## src/rtl/updown_mod_counter_if.sv

```systemverilog
// Control and status bundle for updown_mod_counter.
// The master side drives the controls; the slave side returns the registered status.
interface updown_mod_counter_if #(
    parameter int unsigned WIDTH = 4
);
    logic             clear;
    logic             load;
    logic [WIDTH-1:0] load_val;
    logic             en;
    logic             up;
    logic             sat;
    logic [WIDTH-1:0] count;
    logic [WIDTH-1:0] gray;
    logic             tc;
    logic             ovf;

    modport master (
        output clear, load, load_val, en, up, sat,
        input  count, gray, tc, ovf
    );

    modport slave (
        input  clear, load, load_val, en, up, sat,
        output count, gray, tc, ovf
    );
endinterface

```

## src/rtl/updown_mod_counter.sv

```systemverilog
// Modulo-N up/down counter with wrap/saturate boundary mode, Gray output,
// terminal-count pulse and sticky overflow flag.
module updown_mod_counter #(
    parameter int unsigned     WIDTH   = 4,
    parameter longint unsigned MODULUS = 10
) (
    input  logic                  clk,
    input  logic                  reset,
    updown_mod_counter_if.slave   bus
);
    // MODULUS is kept 64-bit so that 2**32 is representable at WIDTH = 32.
    localparam logic [WIDTH-1:0] MAX_CNT = WIDTH'(MODULUS - 64'd1);

    logic [WIDTH-1:0] count_q, count_d;
    logic [WIDTH-1:0] gray_q,  gray_d;
    logic             tc_q,    tc_d;
    logic             ovf_q,   ovf_d;
    logic             at_max;
    logic             at_zero;
    logic             load_oor;

    assign at_max   = (count_q == MAX_CNT);
    assign at_zero  = (count_q == '0);
    assign load_oor = (64'(bus.load_val) >= MODULUS);

    // Priority: clear > load > en; otherwise hold.
    always_comb begin
        count_d = count_q;
        tc_d    = 1'b0;
        ovf_d   = ovf_q;
        if (bus.clear) begin
            count_d = '0;
            ovf_d   = 1'b0;
        end else if (bus.load) begin
            if (load_oor) begin
                count_d = MAX_CNT;
                ovf_d   = 1'b1;
            end else begin
                count_d = bus.load_val;
            end
        end else if (bus.en) begin
            if (bus.up) begin
                if (at_max) begin
                    tc_d    = 1'b1;
                    ovf_d   = 1'b1;
                    count_d = bus.sat ? count_q : '0;
                end else begin
                    count_d = count_q + WIDTH'(1);
                end
            end else begin
                if (at_zero) begin
                    tc_d    = 1'b1;
                    ovf_d   = 1'b1;
                    count_d = bus.sat ? count_q : MAX_CNT;
                end else begin
                    count_d = count_q - WIDTH'(1);
                end
            end
        end
        gray_d = count_d ^ (count_d >> 1);
    end

    always_ff @(posedge clk or posedge reset) begin
        if (reset) begin
            count_q <= '0;
            gray_q  <= '0;
            tc_q    <= 1'b0;
            ovf_q   <= 1'b0;
        end else begin
            count_q <= count_d;
            gray_q  <= gray_d;
            tc_q    <= tc_d;
            ovf_q   <= ovf_d;
        end
    end

    assign bus.count = count_q;
    assign bus.gray  = gray_q;
    assign bus.tc    = tc_q;
    assign bus.ovf   = ovf_q;
endmodule

```

## src/flat_wrapper.sv

```systemverilog
// flat-port wrapper written by rule: the top's interface ports become plain ports
module updown_mod_counter_flat 
#(
    parameter int unsigned     WIDTH   = 4,
    parameter longint unsigned MODULUS = 10
)
  (clk, reset, bus_clear, bus_load, bus_load_val, bus_en, bus_up, bus_sat, bus_count, bus_gray, bus_tc, bus_ovf);
  updown_mod_counter_if #(.WIDTH(WIDTH)) bus_i ();
  input  logic clk;
  input  logic reset;
  input wire logic [$bits(bus_i.clear)-1:0] bus_clear;
  input wire logic [$bits(bus_i.load)-1:0] bus_load;
  input wire logic [$bits(bus_i.load_val)-1:0] bus_load_val;
  input wire logic [$bits(bus_i.en)-1:0] bus_en;
  input wire logic [$bits(bus_i.up)-1:0] bus_up;
  input wire logic [$bits(bus_i.sat)-1:0] bus_sat;
  output wire logic [$bits(bus_i.count)-1:0] bus_count;
  output wire logic [$bits(bus_i.gray)-1:0] bus_gray;
  output wire logic [$bits(bus_i.tc)-1:0] bus_tc;
  output wire logic [$bits(bus_i.ovf)-1:0] bus_ovf;
  assign bus_i.clear = bus_clear;
  assign bus_i.load = bus_load;
  assign bus_i.load_val = bus_load_val;
  assign bus_i.en = bus_en;
  assign bus_i.up = bus_up;
  assign bus_i.sat = bus_sat;
  assign bus_count = bus_i.count;
  assign bus_gray = bus_i.gray;
  assign bus_tc = bus_i.tc;
  assign bus_ovf = bus_i.ovf;
  updown_mod_counter #(.WIDTH(WIDTH), .MODULUS(MODULUS)) u_core (.clk(clk), .reset(reset), .bus(bus_i));
endmodule
```

## config.mk

```make
export PLATFORM = ihp-sg13g2
export DESIGN_NAME = updown_mod_counter_flat
export DESIGN_NICKNAME = d
export VERILOG_FILES = /design/src/rtl/updown_mod_counter_if.sv /design/src/rtl/updown_mod_counter.sv /design/src/flat_wrapper.sv
export SDC_FILE = /design/constraint.sdc
export NUM_CORES = 1
export LEC_CHECK = 0
export BUFFER_PORTS_ARGS = -buffer_cell sg13g2_buf_2
export CAP_MARGIN = 20
export CORE_AREA = 25 25 88 91
export DETAILED_ROUTE_END_ITERATION = 7
export DIE_AREA = 0 0 113 116
export PLACE_DENSITY = 0.51
export RECOVER_POWER = 100
export SLEW_MARGIN = 20
export SYNTH_ARGS = -nofsm -noshare
export SYNTH_HDL_FRONTEND = slang
export SYNTH_SLANG_ARGS = --single-unit
```

## constraint.sdc

```tcl
create_clock -name clk -period 2 [get_ports clk]
set_input_delay 0.4 -clock clk [delete_from_list [all_inputs] [get_ports clk]]
set_output_delay 0.4 -clock clk [all_outputs]
set_load 0.1 [all_outputs]
```

==> results of run 1 <==
-- worst min path at each step --
stage / start / slack (ns) / to
final: u_core.bus.ovf / 0.33 / u_core.bus.ovf
after global routing: bus_clear / 0.34 / u_core.bus.tc
after CTS: u_core.bus.ovf / 0.34 / u_core.bus.ovf
after global placement: u_core.bus.ovf / 0.32 / u_core.bus.ovf
after detailed placement: u_core.bus.ovf / 0.33 / u_core.bus.ovf
after floorplan: bus_clear / 0.52 / u_core.bus.gray[0]
-- where the power goes --
group          internal (uW)  switching [uW]
Sequential               258            5.38
Clock                   31.2            37.1
Combinational           34.4            87.3
-- flip-flops by register name, summed over array words and instances (netlist names) --
name,count
u_core.bus.count,4
u_core.bus.tc,1
u_core.bus.gray,3
u_core.bus.ovf,1
-- cell families (layout without fill, tap and decap cells) --
| group | Yosys count | in the layout | synth area share (%) |
|---|---|---|---|
| AND/OR/NAND/NOR | 36 | 36 | 26.8 |
| XOR/XNOR | 3 | 3 | 3.58 |
| buffers and inverters | 14 | 41 | 12.7 |
| multiplexers | 1 | 1 | 1.49 |
| flip-flops | 9 | 9 | 36.2 |
| AO/OA/AOI/OAI | 21 | 21 | 19.2 |
-- per-layer routing --
layer   track usage, %  wire, um
Metal2            7.45      1400
Metal3            4.62      1130
Metal4               0         7
Metal5               0         0
-- placed cells by master (no fill, tap or decap) --
| master | n |
|---|---|
| buf_1 | 20 |
| nor2_1 | 12 |
| buf_2 | 12 |
| inv_1 | 9 |
| dfrbpq_1 | 9 |
| o21ai_1 | 6 |
| nand2b_1 | 6 |
| a21oi_1 | 5 |
| a221oi_1 | 5 |
| nand3_1 | 4 |
| a21o_1 | 4 |
| nor2b_1 | 4 |
| and3_1 | 3 |
| xnor2_1 | 3 |
| or2_2 | 1 |
| or3_2 | 1 |
| nand2_1 | 1 |
| nor3_1 | 1 |
| or3_1 | 1 |
| and2_1 | 1 |
| a22oi_1 | 1 |
| nor4_1 | 1 |
| mux2_1 | 1 |
-- critical path, delay by kind of cell --
| family | cells | cell delay (ns) |
|---|---|---|
| simple gates | 2 | 0.36 |
| compound gates | 2 | 0.35 |
| buf+inv | 2 | 0.23 |
| mux | 1 | 0.10 |
-- metrics by stage --
| stage | instances | power (uW) | setup WS, ns | area (um2) |
|---|---|---|---|---|
| detailed placement | 107 | 393 | 0.464 | 1350 |
| global route | 111 | 478 | 0.543 | 1370 |
| global placement | 107 | 394 | 0.470 | 1350 |
| CTS | 111 | 463 | 0.625 | 1390 |
| finish | 111 | 453 | 0.603 | 1370 |
| floorplan | 84 | 370 | 0.581 | 1220 |
-- cell type report --
class | count | area, um2 | area share, %
Clock buffer | 3 | 27.2 | 1.99
Inverter | 8 | 43.5 | 3.19
Multi-Input combinational cell | 61 | 622 | 45.6
Sequential cell | 9 | 441 | 32.3
Timing Repair Buffer | 29 | 227 | 16.6
Clock inverter | 1 | 5.44 | 0.398
==> results_dict.tcl, run 1 <==
set metrics [dict create \
    synth_largest_area_cell "dfrbpq_1" \
    portBuffers 20 \
    rsz0062_at_grt "no" \
    post_cts_resized 0 \
    clockBufferDepth 2 \
    drc 0 \
    worst_pin_slew_ns 0.428 \
    utilization_pct 34.1 \
    startpoint "bus_up" \
    die_w_um 113 \
    synth_area_per_cell_um2 14.5 \
    pin_count 21 \
    netlist_instances 84 \
    drt_first_pass_iters 4 \
    fin_tns_setup_ns 0 \
    synth_top_cells_by_area "dfrbpq_1 36%, buf_8 7.7%, nor2_1 7.2%" \
    ant_nets 0 \
    cts_tree "built" \
    cts_hold_buf 0 \
    yosysWarnings 1 \
    ir_drop_mv 1.37 \
    status "completed" \
    whs_path_depth 2 \
    cts_setup_buffers 0 \
    clock-sinks 9 \
    ctsRootBufferMaster "buf_2" \
    routed_wirelength_mm 2.54 \
    drt_iter0_drc 111 \
    n_fill_cell 291 \
    synth_common_cells "12 x nor2_1, 9 x dfrbpq_1, 8 x inv_1" \
    fin_nets 123 \
    path_clk_slew_ns 0.06 \
    skew_ns 0.00720 \
    hp-class "flip-flop to flip-flop" \
    setup.worst_path.class "input port to flip-flop" \
    hold-worst-slack_ns 0.334 \
    hold_violations 0 \
    grt_pass1_vias 664 \
    ys_ff_latch 9 \
    synth_most_common_cell "nor2_1" \
    num_vias 631 \
    drv_cap 0 \
    fp.dieH_um 116 \
    slew_headroom_pct 82.9 \
    core_um2 4010 \
    num_tap_cells 0 \
    crit_arrival_ns 1.43 \
    powerDensity_nw_per_um2 332 \
    setup_viol 0 \
    fin_crit_ns 1.40 \
    timing.rr.end "u_core.bus.gray[2]" \
    wl_per_cell_um 22.8 \
    path_cells "buf_1, buf_1, or3_2, a21o_1, a221oi_1, nor2b_1, mux2_1" \
    antenna_found_initial 0 \
    start_kind "input port" \
    rows 17 \
    crit_path_frequent_cell "buf_1" \
    syn_area_um2 1220 \
    drv_fanout 0 \
    synth-main-ff-cell "dfrbpq_1" \
    cp.required_ns 2.04 \
    viasPerCell 5.68 \
    critical_path.max_stage_delay_ns 0.23 \
    htreeDepth 1 \
    r2r_start "u_core.bus.count[1]" \
    finalCritPeriodShare_pct 69.8 \
    syn_nets 95 \
    slowest_stage "a221oi_1" \
    clk_latency_ns 0.16 \
    slew_viol_final 0 \
    r2r_cells 6 \
    area_growth_pct 12.2 \
    layout-drive-gt1-share_pct 12.6 \
    ff2ff_setup_slack_ns 0.73 \
    critPathCaptureType "flip-flop" \
    antenna_cells 0 \
    synth_top_area_share_pct 36.2 \
    synth_cell_types 24 \
    grt_max_degree 9 \
    gr-total-overflow 0 \
    initial_utilization_pct 30.4 \
    dp_hpwl_mm 2.10 \
    cp_max_fo 6 \
    critPathCapture "u_core.bus.gray[2]" \
    ys_seq_area_share_pct 36.2 \
    dieArea_um2 13100 \
    grt_pass1_wl_mm 4.22 \
    cts_buffers 3 \
    gp_congestion 0.484 \
    grt_usage_pct 2.95 \
    clock.fmax_mhz 716 \
    cellLeakagePower_uw 0.166 \
]
(Power assumes the default switching activity.)
==> run 2: changes to the inputs <==
- clock period: 2 -> 1.4 ns (I/O delays scaled with it)
==> run 2 against run 1 <==
Sequential power rose by 44%. Die area did not move. Hold slack lost 0.062 ns.
==> results_dict.tcl, run 2 (synthesis results as in run 1) <==
set metrics [dict create \
    n_fill_cell 285 \
    worst_pin_slew_ns 0.426 \
    seqCellArea_um2 443 \
    utilization_pct 34.8 \
    num_vias 620 \
    drv_fanout 0 \
    p_sw_share_pct 28.4 \
    clock.fmax_mhz 821 \
    grt_max_degree 9 \
    fin_crit_ns 1.22 \
    rows 17 \
    antenna_found_initial 0 \
    ctsRootBufferMaster "buf_2" \
    cellLeakagePower_uw 0.165 \
    setup_viol 0 \
    die_w_um 113 \
    drv_cap 0 \
    viasPerCell 5.44 \
    skew_ns 0.00796 \
    dp_hpwl_mm 2.24 \
    routed_wirelength_mm 2.59 \
    powerDensity_nw_per_um2 467 \
    grt_pass1_wl_mm 4.21 \
    portBuffers 20 \
    clock-sinks 9 \
    drt_iter0_drc 79 \
    layout-drive-gt1-share_pct 14.9 \
    wl_per_cell_um 22.7 \
    final_cell_mix "21 x buf_1, 14 x buf_2, 12 x nor2_1" \
    crit_arrival_ns 1.25 \
    drc 0 \
    rsz0062_at_grt "no" \
    grt_usage_pct 2.91 \
    status "completed" \
    fp.dieH_um 116 \
    cts_hold_buf 0 \
    placement.cell_area_um2 1380 \
    critPathCaptureType "flip-flop" \
    sequentialPowerShare_pct 58.1 \
    slew_headroom_pct 83.0 \
    slew_viol_final 0 \
    finalCritPeriodShare_pct 87.0 \
    clk_latency_ns 0.15 \
    combinationalPowerShare_pct 27.1 \
    p_clk_share_pct 14.9 \
    grt_pass1_vias 697 \
    path_clk_slew_ns 0.06 \
    largest_reg_flops 4 \
    clockBufferDepth 2 \
    drt_first_pass_iters 4 \
    fin_area_um2 1390 \
    num_tap_cells 0 \
    cp.required_ns 1.44 \
    core_um2 4010 \
    ant_nets 0 \
    fin_nets 126 \
    hp-class "input port to flip-flop" \
    gr-total-overflow 0 \
    post_cts_resized 0 \
    cts_buffers 3 \
    dieArea_um2 13100 \
    switchingPower_uw 185 \
    gp_congestion 0.483 \
    ir_drop_mv 1.50 \
    p_int_uw 465 \
    layout.cells.most_common "buf_1" \
    pin_count 21 \
    antenna_cells 0 \
    hold_violations 0 \
    area_growth_pct 14.5 \
    cts_tree "built" \
    initial_utilization_pct 30.4 \
    setup.worst_path.class "flip-flop to flip-flop" \
    start_kind "flip-flop" \
    cp_max_fo 7 \
    fin_tns_setup_ns 0 \
    htreeDepth 1 \
    cts_setup_buffers 0 \
    multi_input_area_um2 622 \
]
==> run 2: cell types whose count changed in the layout (fill, tap and decap cells not counted), sizes merged <==
cell,change
buf,+3
==> run 2: routing by layer <==
layer,GRT usage [%],wire length (um)
Metal2,7.00,1410
Metal5,0,0
Metal3,4.84,1180
Metal4,0,7
==> run 2: worst max-delay path, cell delays in order (launching register included) <==
cell	delay (ns)
dfrbpq_1	0.28
buf_1	0.14
nor4_1	0.06
o21ai_1	0.10
o21ai_1	0.07
a221oi_1	0.24
mux2_1	0.21
==> run 2: worst paths after layout <==
kind	startpoint	endpoint	slack (ns)	depth (start not counted)
worst min register to register	u_core.bus.ovf	u_core.bus.ovf	0.33	2
min in group asynchronous	reset	u_core.bus.ovf	0.39	2
worst max register to register	u_core.bus.count[3]	u_core.bus.gray[2]	0.18	6
max in group asynchronous	reset	u_core.bus.gray[2]	0.77	3
worst max-delay path	u_core.bus.count[3]	u_core.bus.gray[2]	0.18	6
worst min-delay path	bus_clear	u_core.bus.gray[0]	0.27	2
==> run 2: power groups by stage <==
| stage | clock network (uW) | logic, uW | registers [uW] |
|---|---|---|---|
| finish | 96.6 | 176 | 378 |
| global route | 116 | 192 | 378 |
| CTS | 101 | 184 | 378 |
| detailed placement | 0 | 183 | 383 |
| global placement | 0 | 183 | 384 |
| floorplan | 0 | 84.1 | 445 |
==> run 2: layout make-up <==
type / count / share of cell area [%]
Multi-Input combinational cell: 61 / 44.7
Sequential cell: 9 / 31.8
Timing Repair Buffer: 32 / 18.1
Inverter: 8 / 3.12
Clock buffer: 3 / 1.95
Clock inverter: 1 / 0.391
==> run 2: through the flow <==
stage	cells	power [uW]	hold slack, ns	setup WS [ns]
after detailed placement	110	566	0.317	0.0775
after global routing	114	686	0.264	0.0373
after global placement	110	566	0.312	0.115
final	114	650	0.272	0.182
after CTS	114	663	0.263	0.140
after floorplan	84	529	0.399	0.0274
